<file path="src/rtl/lemming_tracker.sv">
// Tracks a lemming's position, fall length, dig depth and fate, driven by the one-hot
// status vector of the walker FSM directly upstream.
module lemming_tracker #(
  parameter int unsigned POS_INIT    = 128,
  parameter int unsigned SPLAT_LIMIT = 20
) (
  input  logic       clk,
  input  logic       rst_n,
  input  logic       walk_left,
  input  logic       walk_right,
  input  logic       aaah,
  input  logic       digging,
  input  logic       clear,
  output logic [7:0] pos,
  output logic [4:0] fall_cnt,
  output logic [3:0] depth,
  output logic       dead,
  output logic       splat_pulse,
  output logic       turn_pulse,
  output logic       state_err
);

  localparam logic [7:0] PosInit = 8'(POS_INIT);

  typedef enum logic [1:0] {StGround, StFalling, StDead} state_e;

  state_e     state_q;
  logic       last_left_q;
  logic [2:0] num_high;
  logic       is_err, is_wl, is_wr, is_fall, is_dig, fatal_landing;

  always_comb begin
    num_high = 3'(walk_left) + 3'(walk_right) + 3'(aaah) + 3'(digging);
    is_err   = num_high > 3'd1;
    is_wl    = walk_left  && !is_err;
    is_wr    = walk_right && !is_err;
    is_fall  = aaah       && !is_err;
    is_dig   = digging    && !is_err;
    // Compared against the count before this cycle's update.
    fatal_landing = int'(fall_cnt) > int'(SPLAT_LIMIT);
  end

  always_ff @(posedge clk or negedge rst_n) begin
    if (!rst_n) begin
      state_q     <= StGround;
      pos         <= PosInit;
      fall_cnt    <= 5'd0;
      depth       <= 4'd0;
      last_left_q <= 1'b1;
      dead        <= 1'b0;
      splat_pulse <= 1'b0;
      turn_pulse  <= 1'b0;
      state_err   <= 1'b0;
    end else begin
      splat_pulse <= 1'b0;
      turn_pulse  <= 1'b0;
      if (clear) begin
        state_q     <= StGround;
        pos         <= PosInit;
        fall_cnt    <= 5'd0;
        depth       <= 4'd0;
        last_left_q <= 1'b1;
        dead        <= 1'b0;
        state_err   <= 1'b0;
      end else if (is_err) begin
        state_err <= 1'b1;
      end else if (state_q != StDead) begin
        if (is_fall) begin
          state_q <= StFalling;
          if (fall_cnt != 5'd31) fall_cnt <= fall_cnt + 5'd1;
        end else if (state_q == StFalling && fatal_landing) begin
          // The landing cycle's move is lost: the lemming is already dead.
          state_q     <= StDead;
          dead        <= 1'b1;
          splat_pulse <= 1'b1;
          fall_cnt    <= 5'd0;
        end else begin
          if (state_q == StFalling) begin
            state_q  <= StGround;
            fall_cnt <= 5'd0;
          end
          if (is_wl) begin
            if (pos != 8'd0) pos <= pos - 8'd1;
            depth       <= 4'd0;
            turn_pulse  <= !last_left_q;
            last_left_q <= 1'b1;
          end else if (is_wr) begin
            if (pos != 8'd255) pos <= pos + 8'd1;
            depth       <= 4'd0;
            turn_pulse  <= last_left_q;
            last_left_q <= 1'b0;
          end else if (is_dig) begin
            if (depth != 4'd15) depth <= depth + 4'd1;
          end
        end
      end
    end
  end

endmodule

</file>
<file path="config.mk">
export PLATFORM = asap7
export DESIGN_NAME = lemming_tracker
export DESIGN_NICKNAME = d
export VERILOG_FILES = /design/src/rtl/lemming_tracker.sv
export SDC_FILE = /design/constraint.sdc
export NUM_CORES = 1
export LEC_CHECK = 0
export ABC_AREA = 0
export BUFFER_PORTS_ARGS = -buffer_cell BUFx2_ASAP7_75t_R
export CAP_MARGIN = 15
export CORE_ASPECT_RATIO = 1.5
export CORE_MARGIN = 1.2
export CORE_UTILIZATION = 40
export CORNER = BC
export CTS_CLUSTER_DIAMETER = 10
export DETAILED_ROUTE_END_ITERATION = 6
export PLACE_DENSITY = 0.62
export RECOVER_POWER = 100
export SLEW_MARGIN = 10
export SYNTH_ARGS = -nofsm -noshare
export SYNTH_HDL_FRONTEND = slang
export SYNTH_SLANG_ARGS = --single-unit
</file>
<file path="constraint.sdc">
# times in ps, capacitances in fF
create_clock -name clk -period 204 [get_ports clk]
set_clock_uncertainty 5 [all_clocks]
set_input_delay 0 -clock clk [delete_from_list [all_inputs] [get_ports clk]]
set_output_delay 0 -clock clk [all_outputs]
set_load 5 [all_outputs]
</file>
==> flow_summary_export.csv, run 1 <==
group,metric,value,unit
layout,antennaDiodeCount,0,
layout,fin_cells,345,
power_and_ir_drop,ir_drop,3.486,mV
worst_setup_path,path_cells,"OR4x1 > OR5x1 > OR3x1 > AND4x2 > AOI221x1",
yosys,yosysWarnings,1,
global_route,grt_max_degree,25,
yosys,ys_seq_area_frac,0.3471,
clock_network,clk_pin_slew,35,ps
floorplan,dieWidth,9.009,microns
power_and_ir_drop,powerDensity,16000,nW/um^2
yosys,synthTopCellsByCount,"29 x INVx1, 24 x DFFASRHQNx1, 12 x AO21x1",
global_route,grtUsageTotal,0.06536,
global_route,grt_pass1_vias,2061,
detailed_routing,drt-total-wl,576,microns
worst_setup_path,endpoint_kind,"flop",
worst_setup_path,crit_buf_inv,0,
layout,area_delta_synth_final,28.25,%
floorplan,placementRows,36,
sta,tightest_slew,83.20,ps
worst_setup_path,crit_required,225,ps
worst_setup_path,critPathKind,"flop to flop",
layout,drive_above_1_share,0.4029,
detailed_routing,vias_per_cell,6.223,
global_route,grt_pass1_wl,929,microns
clock_network,clock_latency,39,ps
power_and_ir_drop,p_leak,18.17,nW
worst_setup_path,worst-path-max-fanout,6,
status,outcome,"completed",
yosys,synth-async-reset-ratio,1.000,
yosys,yosysMostFrequentCell,"INVx1",
sta,final-hold-violation-count,0,
worst_setup_path,worstPathArrival,225,ps
detailed_routing,drtIter0Drc,41,
yosys,synth_top_cell_by_area,"DFFASRHQNx1",
detailed_routing,drt.antenna.violating_nets,0,
worst_setup_path,cp-start-kind,"flop",
yosys,postSynthCellCount,195,
layout,fin_nets,282,
sta,whs,1.651,ps
clock_network,cts_root_buffer,"BUFx2",
sta,period_minus_slack,203.9,ps
floorplan,die_h,12.31,microns
clock_network,htree_num_levels,1,
placed_design,hpwl,441.6,microns
global_route,grt_overflow_total,0,
detailed_routing,vias,2147,
floorplan,core_area,63.51,sq um
yosys,synth_top_area_frac,0.3471,
yosys,ys.flop_type,"DFFASRHQNx1",
global_route,m3_usage,0.1581,
floorplan,initial_core_util,0.4128,
placed_design,gp_congestion,0.4881,
detailed_routing,wl_per_cell,1.670,microns
worst_setup_path,crit_family,"simple AND/OR/NAND/NOR gates",
worst_setup_path,max_stage_delay,57,ps
sta,setup_violations,0,
clock_network,clk_path_buf_depth,2,
sta,maxSlewViolCount,0,
clock_network,tritoncts,"built",
yosys,avgSynthCellArea,0.1344,sq um
yosys,ys_ff_latch,24,
placed_design,port_buffers,27,
clock_network,cts.sinks,24,
yosys,yosys-top-cells-area,"DFFASRHQNx1 35%, INVx1 4.8%, AO21x1 4.0%",
detailed_routing,route.detailed.drc,0,
yosys,synth_cell_types,37,
sta,fmaxAchievable,4.903,GHz
sta,finalCritPeriodShare,0.9997,
min_path,hp-class,"primary input to flop",
global_route,grtUsagem2,0.1210,
clock_network,cts_buffers,3,
placed_design,place_inst,323,
global_route,m4_usage,0.01210,
detailed_routing,dr.pass1.iters,3,
worst_setup_path,crit_slowest_cell,"DFFASRHQNx1",
flow_run,maxCapViolCount,0,
sta,grt_setup_unrepaired,"yes",
floorplan,design.portCount,28,
yosys,syn_area,26.22,sq um
global_route,busiest_layer,"M3",
sta,maxSlewHeadroom,0.7400,
floorplan,dieArea,110.9,sq um
routing by layer:
layer | wire length, microns | vias up
M6 | 0 | 0
M4 | 33 | 26
M1 | - | 819
M5 | 20 | 0
M3 | 333 | 96
M2 | 189 | 1206
M7 | 0 | -
cell usage in the layout, fill, tap and decap left out, types with 8 or more instances in the layout:
| cell type | instances |
|---|---|
| AND2x2 | 8 |
| TIEHIx1 | 24 |
| DFFASRHQNx1 | 24 |
| BUFx3 | 23 |
| AND3x1 | 9 |
| AO21x1 | 12 |
| NOR2x1 | 9 |
| INVx1 | 29 |
| BUFx2 | 41 |
| NAND2x1 | 8 |
tightest hold or removal path: cells and delay by family:
kind	cells	cell delay (ps)
compound gates	1	7
buf+inv	2	32
simple gates	1	19
registers in the layout (all words and copies together), names as in the netlist:
name,cells
state_q,2
depth,4
dead,1
pos,8
splat_pulse,1
state_err,1
turn_pulse,1
last_left_q,1
fall_cnt,5
metrics by stage:
| step | area (sq um) | total power [mW] | TNS, ps | setup slack, ps | utilization |
|---|---|---|---|---|---|
| after floorplan | 27.22 | 0.3755 | 0 | 0.2271 | - |
| after global placement | 31.80 | 0.4343 | 0 | 3.688 | 0.5007 |
| after detailed placement | 31.80 | 0.4347 | -0.3028 | -0.3028 | 0.5007 |
| after CTS | 32.83 | 0.5229 | 0 | 0.2229 | 0.5170 |
| after global routing | 33.62 | 0.5587 | -11.47 | -5.267 | 0.5294 |
| final | 33.62 | 0.5381 | 0 | 0.05794 | 0.5294 |
area by class of cell:
type | count | area [sq um]
repair buffers | 64 | 5.220
clock inverters | 1 | 0.07290
inverters | 31 | 1.400
well taps | 72 | 2.100
flip-flops and latches | 24 | 9.098
fillers | 390 | 29.89
multi-input cells | 126 | 14.46
tie cells | 24 | 1.050
clock buffers | 3 | 0.2187
kinds of logic after synthesis:
family,share of synthesized area
compound gates,0.2675
flops,0.3471
xor+xnor,0.01224
buf+inv,0.1040
fa+ha+maj,0.01780
other cells,0.001669
simple gates,0.2497
worst paths after layout:
check                           slack (ps)  depth (start not counted)             startpoint               endpoint
worst max-delay path                  0.06                          5     pos[1]$_DFFE_PN0P_     pos[7]$_DFFE_PN1P_
worst min-delay path                     2                          4                  clear     pos[3]$_DFFE_PN0P_
worst max register to register        0.06                          5     pos[1]$_DFFE_PN0P_     pos[7]$_DFFE_PN1P_
worst min register to register          37                          1  state_err$_DFFE_PN0P_  state_err$_DFFE_PN0P_
max in group asynchronous              143                          5                  rst_n     pos[7]$_DFFE_PN1P_
min in group asynchronous                8                          5                  rst_n   depth[0]$_DFFE_PN0P_
repair_timing:
action | 4_1_cts | 5_1_grt
endpoints found under the hold margin | 32 | 0
pin swaps | 3 | 9
endpoints found under the setup margin | 3 | 6
gates resized for setup | 0 | 1
setup buffers | 1 | 9
gates cloned | 0 | 0
hold buffers | 9 | 0
where the power goes:
part | total, mW | internal, mW | switching, mW
Sequential | 0.170 | 0.145 | 0.0252
Clock | 0.0825 | 0.0231 | 0.0594
Combinational | 0.285 | 0.130 | 0.156
Power figures use the tool's default switching activity.
==> run 2: changes to the inputs <==
- GPL_TIMING_DRIVEN: not set -> 0
==> run 2 against run 1 <==
  * The flow now finishes with violations (negative setup slack)
  * Worst hold slack got worse by 1.4 ps
  * Flip-flop and latch count unchanged
  * First-iteration DRC count increased by 2.4%
  * Final cell count is 2.3% higher
  * Die area stayed put
  * Setup slack lost 1.5 ps
  * Combinational power rose by 7.7%
  * Global-route usage down 0.10 points
  * Sequential power hardly changed
  * Maximum frequency down 0.73%
  * Cell area up 2.0%
  * Count of clock-buffer cells in the layout is the same
  * Critical path type unchanged
==> flow_summary_export.csv, run 2 (synthesis results as in run 1) <==
group,metric,value,unit
floorplan,design.portCount,28,
layout,fin_nets,290,
layout,final_common_cell,"BUFx2",
floorplan,die_h,12.31,microns
sta,maxSlewViolCount,0,
floorplan,placementRows,36,
sta,finalCritPeriodShare,1.007,
placed_design,gp_congestion,0.4829,
layout,seqCellArea,9.098,sq um
clock_network,cts_root_buffer,"BUFx2",
sta,setup_violations,3,
worst_setup_path,cp-start-kind,"flop",
layout,multi_input_area,14.46,sq um
placed_design,dp_slack,-24.24,ps
global_route,grt_pass1_vias,2072,
clock_network,tritoncts,"built",
clock_network,cts_buffers,3,
detailed_routing,route.detailed.drc,0,
sta,whs,0.2158,ps
sta,tns,-3.895,ps
worst_setup_path,worstPathArrival,225,ps
detailed_routing,dr.pass1.iters,3,
sta,final-hold-violation-count,0,
placed_design,place_inst,314,
status,violations,"negative setup slack",
sta,tightest_slew,86.58,ps
sta,period_minus_slack,205.4,ps
detailed_routing,wl_m2,193,microns
detailed_routing,drt.antenna.violating_nets,0,
detailed_routing,wl_per_cell,1.660,microns
sta,maxSlewHeadroom,0.7294,
power_and_ir_drop,ir_drop,3.781,mV
worst_setup_path,worst-path-max-fanout,6,
layout,fin_cells,353,
placed_design,postPlaceCellArea,31.07,sq um
worst_setup_path,critPathKind,"flop to flop",
placed_design,hpwl,412.8,microns
floorplan,initial_core_util,0.4128,
worst_setup_path,endpoint_kind,"flop",
status,outcome,"complete, but fails checks",
clock_network,cts.sinks,24,
clock_network,clk_pin_slew,34,ps
sta,layout_setup_ws,-1.440,ps
floorplan,dieWidth,9.009,microns
detailed_routing,drt-total-wl,586,microns
layout,design_area,34.29,sq um
layout,drive_above_1_share,0.4199,
power_and_ir_drop,power,558.8,uW
global_route,grt_max_degree,25,
layout,reg_top3,"pos: 8 flops, fall_cnt: 5 flops, depth: 4 flops",
sta,fmaxAchievable,4.868,GHz
detailed_routing,top_layer,"M5",
min_path,hold_start,"digging",
sta,grt_setup_unrepaired,"yes",
worst_setup_path,crit_required,224,ps
power_and_ir_drop,powerDensity,16300,nW/um^2
clock_network,clk_path_buf_depth,2,
worst_setup_path,worstReg2RegEnd,"pos[7]$_DFFE_PN1P_",
worst_setup_path,cp-endpoint,"pos[7]$_DFFE_PN1P_",
global_route,grtUsageTotal,0.06434,
global_route,grt_pass1_wl,910,microns
detailed_routing,drtIter0Drc,42,
detailed_routing,vias,2101,
layout,layout_common_cells,"51 x BUFx2, 29 x INVx1, 24 x DFFASRHQNx1, 24 x TIEHIx1, 19 x BUFx3",
power_and_ir_drop,p_leak,18.85,nW
layout,utilization,0.5399,
layout,largest_reg_flops,8,
worst_setup_path,reg2reg_slack,-1,ps
clock_network,htree_num_levels,1,
floorplan,dieArea,110.9,sq um
layout,antennaDiodeCount,0,
detailed_routing,m3_length,340,microns
global_route,grt_overflow_total,0,
detailed_routing,vias_per_cell,5.952,
floorplan,core_area,63.51,sq um
detailed_routing,dr_wl_m4,33,microns
layout,n_fill_cell,388,
min_path,hp-class,"primary input to flop",
worst_setup_path,regToRegStartpoint,"pos[3]$_DFFE_PN0P_",
flow_run,maxCapViolCount,0,
worst_setup_path,crit_start,"pos[3]$_DFFE_PN0P_",
layout,area_delta_synth_final,30.81,%
clock_network,clock_latency,38,ps
layout,largest-register,"pos",
worst_setup_path,r2r_cells,6,
placed_design,port_buffers,24,
[run 2: layer usage]
| metal | up-vias | global-route usage |
|---|---|---|
| M3 | 75 | 0.1553 |
| M4 | 17 | 0.01437 |
| M1 | 835 | - |
| M7 | - | 0 |
| M6 | 0 | 0 |
| M5 | 0 | 0.01893 |
| M2 | 1174 | 0.1187 |
[run 2: cell type report]
cell class | instances | share of cell area
clock inverters | 1 | 0.002126
tie cells | 24 | 0.03061
inverters | 31 | 0.04082
flip-flops and latches | 24 | 0.2653
repair buffers | 59 | 0.1335
multi-input cells | 126 | 0.4218
well taps | 72 | 0.06122
clock buffers | 3 | 0.006378
plain buffers | 13 | 0.03827
[run 2: worst min path at each step]
stage                                          to  slack [ps]  depth (start not counted)
final                     fall_cnt[1]$_DFFE_PN0P_         0.2                          4
after global routing      fall_cnt[1]$_DFFE_PN0P_           1                          4
after CTS                 fall_cnt[1]$_DFFE_PN0P_        0.06                          4
after detailed placement     depth[1]$_DFFE_PN0P_          10                          1
after global placement       depth[1]$_DFFE_PN0P_          10                          1
after floorplan           last_left_q$_DFFE_PN1P_         -31                          0
[run 2: critical path, stage by stage (launching register included)]
cell	delay (ps)
DFFASRHQNx1	47
BUFx6f	16
OR4x1	27
OR5x1	34
OR3x1	27
AND4x2	21
AOI221x1	13
[run 2: what timing repair did]
action                                  4_1_cts  5_1_grt
hold buffers                                 10        0
setup buffers                                16        9
pin swaps                                    15        8
endpoints found under the setup margin        8        8
resized for setup                             1        1
hold endpoints to repair                     37        0
[run 2: power breakdown]
group          total, mW  switching, mW  internal (mW)  leakage, nW
Clock             0.0846         0.0614         0.0232        0.179
Sequential         0.167         0.0218          0.145         2.53
Combinational      0.307          0.163          0.144         16.1
==> run 3: changes to the inputs <==
- CELL_PAD_IN_SITES_DETAIL_PLACEMENT: not set -> 1
- CELL_PAD_IN_SITES_GLOBAL_PLACEMENT: not set -> 1
- PLACE_DENSITY: 0.62 -> 0.74
==> run 3 against run 2 <==
  * The flow still finishes with violations (negative setup slack)
  * First-iteration DRC count down 36%
  * Combinational power down 8.8%
  * Sequential power about the same
  * Cell area down 2.9%
  * Register-to-register slack worse by 3 ps
  * Maximum frequency down 1.2%
  * Power down 4.8%
  * Core utilization down 1.6 points
  * Count of clock-buffer cells in the layout unchanged
  * Sequential share of layout area up 0.80 points
  * Critical path type unchanged
==> flow_summary_export.csv, run 3 (synthesis results as in run 1) <==
group,metric,value,unit
worst_setup_path,crit_buf_inv,1,
global_route,grtUsageTotal,0.07082,
placed_design,place_inst,314,
power_and_ir_drop,power,531.9,uW
worst_setup_path,path_cells,"FAx1 > INVx1 > AND5x1 > AO32x1 > AND2x2 > AO221x1",
floorplan,dieArea,110.9,sq um
worst_setup_path,r2r_cells,6,
floorplan,placementRows,36,
flow_run,maxCapViolCount,0,
sta,maxSlewHeadroom,0.7359,
placed_design,port_buffers,24,
power_and_ir_drop,p_leak,17.47,nW
sta,tightest_slew,84.51,ps
layout,seqCellArea,9.098,sq um
worst_setup_path,worst-path-max-fanout,4,
layout,final_common_cell,"BUFx2",
sta,final-hold-violation-count,0,
layout,antennaDiodeCount,0,
power_and_ir_drop,p_int,290.3,uW
sta,finalCritPeriodShare,1.020,
worst_setup_path,cp-start-kind,"flop",
worst_setup_path,reg2reg_slack,-4,ps
power_and_ir_drop,ir_drop,3.176,mV
worst_setup_path,critPathKind,"flop to flop",
worst_setup_path,max_stage_delay,58,ps
clock_network,cts.sinks,24,
clock_network,tritoncts,"built",
layout,layout_common_cells,"52 x BUFx2, 29 x INVx1, 24 x DFFASRHQNx1, 24 x TIEHIx1, 12 x AO21x1",
layout,design_area,33.29,sq um
sta,fmaxAchievable,4.808,GHz
detailed_routing,wl_m2,216,microns
global_route,grt_pass1_wl,993,microns
clock_network,cts_root_buffer,"BUFx2",
clock_network,clk_pin_slew,34,ps
power_and_ir_drop,comb_power_share,0.526,
detailed_routing,m3_length,364,microns
floorplan,die_h,12.31,microns
sta,whs,3.631,ps
sta,period_minus_slack,208.0,ps
clock_network,htree_num_levels,1,
min_path,min_path_cells,5,
worst_setup_path,worstPathArrival,229,ps
layout,n_fill_cell,485,
layout,largest_reg_flops,8,
global_route,grt_overflow_total,0,
layout,fin_nets,280,
worst_setup_path,path_depth,6,
power_and_ir_drop,seqPwrFrac,0.315,
sta,tns,-12.21,ps
detailed_routing,wl_per_cell,1.816,microns
placed_design,gp_congestion,0.4876,
detailed_routing,top_layer,"M5",
layout,reg_top3,"pos: 8 flops, fall_cnt: 5 flops, depth: 4 flops",
clock_network,clock_latency,38,ps
clock_network,clk_path_buf_depth,2,
layout,fin_cells,343,
detailed_routing,dr.pass1.iters,2,
detailed_routing,vias_per_cell,6.090,
sta,layout_setup_ws,-3.987,ps
floorplan,dieWidth,9.009,microns
floorplan,core_area,63.51,sq um
layout,drive_above_1_share,0.3985,
global_route,grt_pass1_vias,2054,
status,outcome,"complete, but fails checks",
power_and_ir_drop,powerDensity,15980,nW/um^2
placed_design,hpwl,450.1,microns
worst_setup_path,crit_slowest_cell,"DFFASRHQNx1",
floorplan,design.portCount,28,
sta,grt_setup_unrepaired,"yes",
placed_design,postPlaceCellArea,31.07,sq um
worst_setup_path,crit_family,"flip-flops",
detailed_routing,drt.antenna.violating_nets,0,
worst_setup_path,endpoint_kind,"flop",
detailed_routing,route.detailed.drc,0,
detailed_routing,dr_wl_m4,27,microns
layout,largest-register,"pos",
power_and_ir_drop,switchingPower,241.5,uW
layout,area_delta_synth_final,26.97,%
sta,setup_violations,4,
clock_network,cts_buffers,3,
sta,maxSlewViolCount,0,
layout,multi_input_area,14.46,sq um
status,violations,"negative setup slack",
power_and_ir_drop,p_clk_frac,0.159,
global_route,grt_max_degree,25,
power_and_ir_drop,netSwitchingFraction,0.4541,
detailed_routing,drtIter0Drc,27,
detailed_routing,drt-total-wl,623,microns
floorplan,initial_core_util,0.4128,
min_path,hp-class,"primary input to flop",
worst_setup_path,crit_required,225,ps
detailed_routing,vias,2089,
run 3: changes by cell type in the layout (fill, tap and decap cells not counted):
| cell | change |
|---|---|
| BUFx2 | +1 |
| BUFx3 | -9 |
| BUFx6f | -2 |
run 3: area by class of cell:
cell class,count,area share
clock inverters,1,0.002190
tie cells,24,0.03154
multi-input cells,126,0.4345
inverters,31,0.04205
well taps,72,0.06307
plain buffers,13,0.03504
repair buffers,49,0.1117
flip-flops and latches,24,0.2733
clock buffers,3,0.006570
run 3: final timing paths:
path,startpoint,endpoint
worst max-delay path,pos[1]$_DFFE_PN0P_,pos[6]$_DFFE_PN0P_
worst min-delay path,walk_right,pos[2]$_DFFE_PN0P_
worst max register to register,pos[1]$_DFFE_PN0P_,pos[6]$_DFFE_PN0P_
worst min register to register,state_err$_DFFE_PN0P_,state_err$_DFFE_PN0P_
max in group asynchronous,rst_n,pos[7]$_DFFE_PN1P_
min in group asynchronous,rst_n,turn_pulse$_DFF_PN0_
run 3: repair_timing:
| action | in CTS | in global routing |
|---|---|---|
| endpoints found under the hold margin | 37 | 1 |
| pin swaps | 15 | 11 |
| gates cloned | 0 | 0 |
| gates resized for setup | 2 | 1 |
| hold buffers | 10 | 1 |
| setup endpoints to repair | 8 | 8 |
| setup buffers | 11 | 3 |
run 3: stage by stage:
step                        util  setup slack (ps)
after floorplan                -            0.2271
after global placement    0.4892            -22.91
after detailed placement  0.4892            -24.72
after CTS                 0.5225            -9.416
after global routing      0.5241            -12.42
final                     0.5241            -3.987
run 3: worst min-delay path: stages:
cell and delay, ps:
BUFx2 11, BUFx6f 15, OA31x2 19, OAI21x1 9, OAI22x1 6
run 3: metal layers:
metal  global-route usage  vias up
M7                      0        -
M5                0.01363        0
M6                      0        0
M4                0.01399       15
M1                      -      815
M3                 0.1751       83
M2                 0.1337     1176
run 3: power groups by stage:
| stage | combinational (mW) | sequential, mW | clock, mW |
|---|---|---|---|
| floorplan | 0.205 | 0.171 | 0 |
| finish | 0.280 | 0.168 | 0.0843 |
| global route | 0.292 | 0.170 | 0.0913 |
| detailed placement | 0.250 | 0.175 | 0 |
| CTS | 0.278 | 0.170 | 0.0848 |
| global placement | 0.247 | 0.174 | 0 |
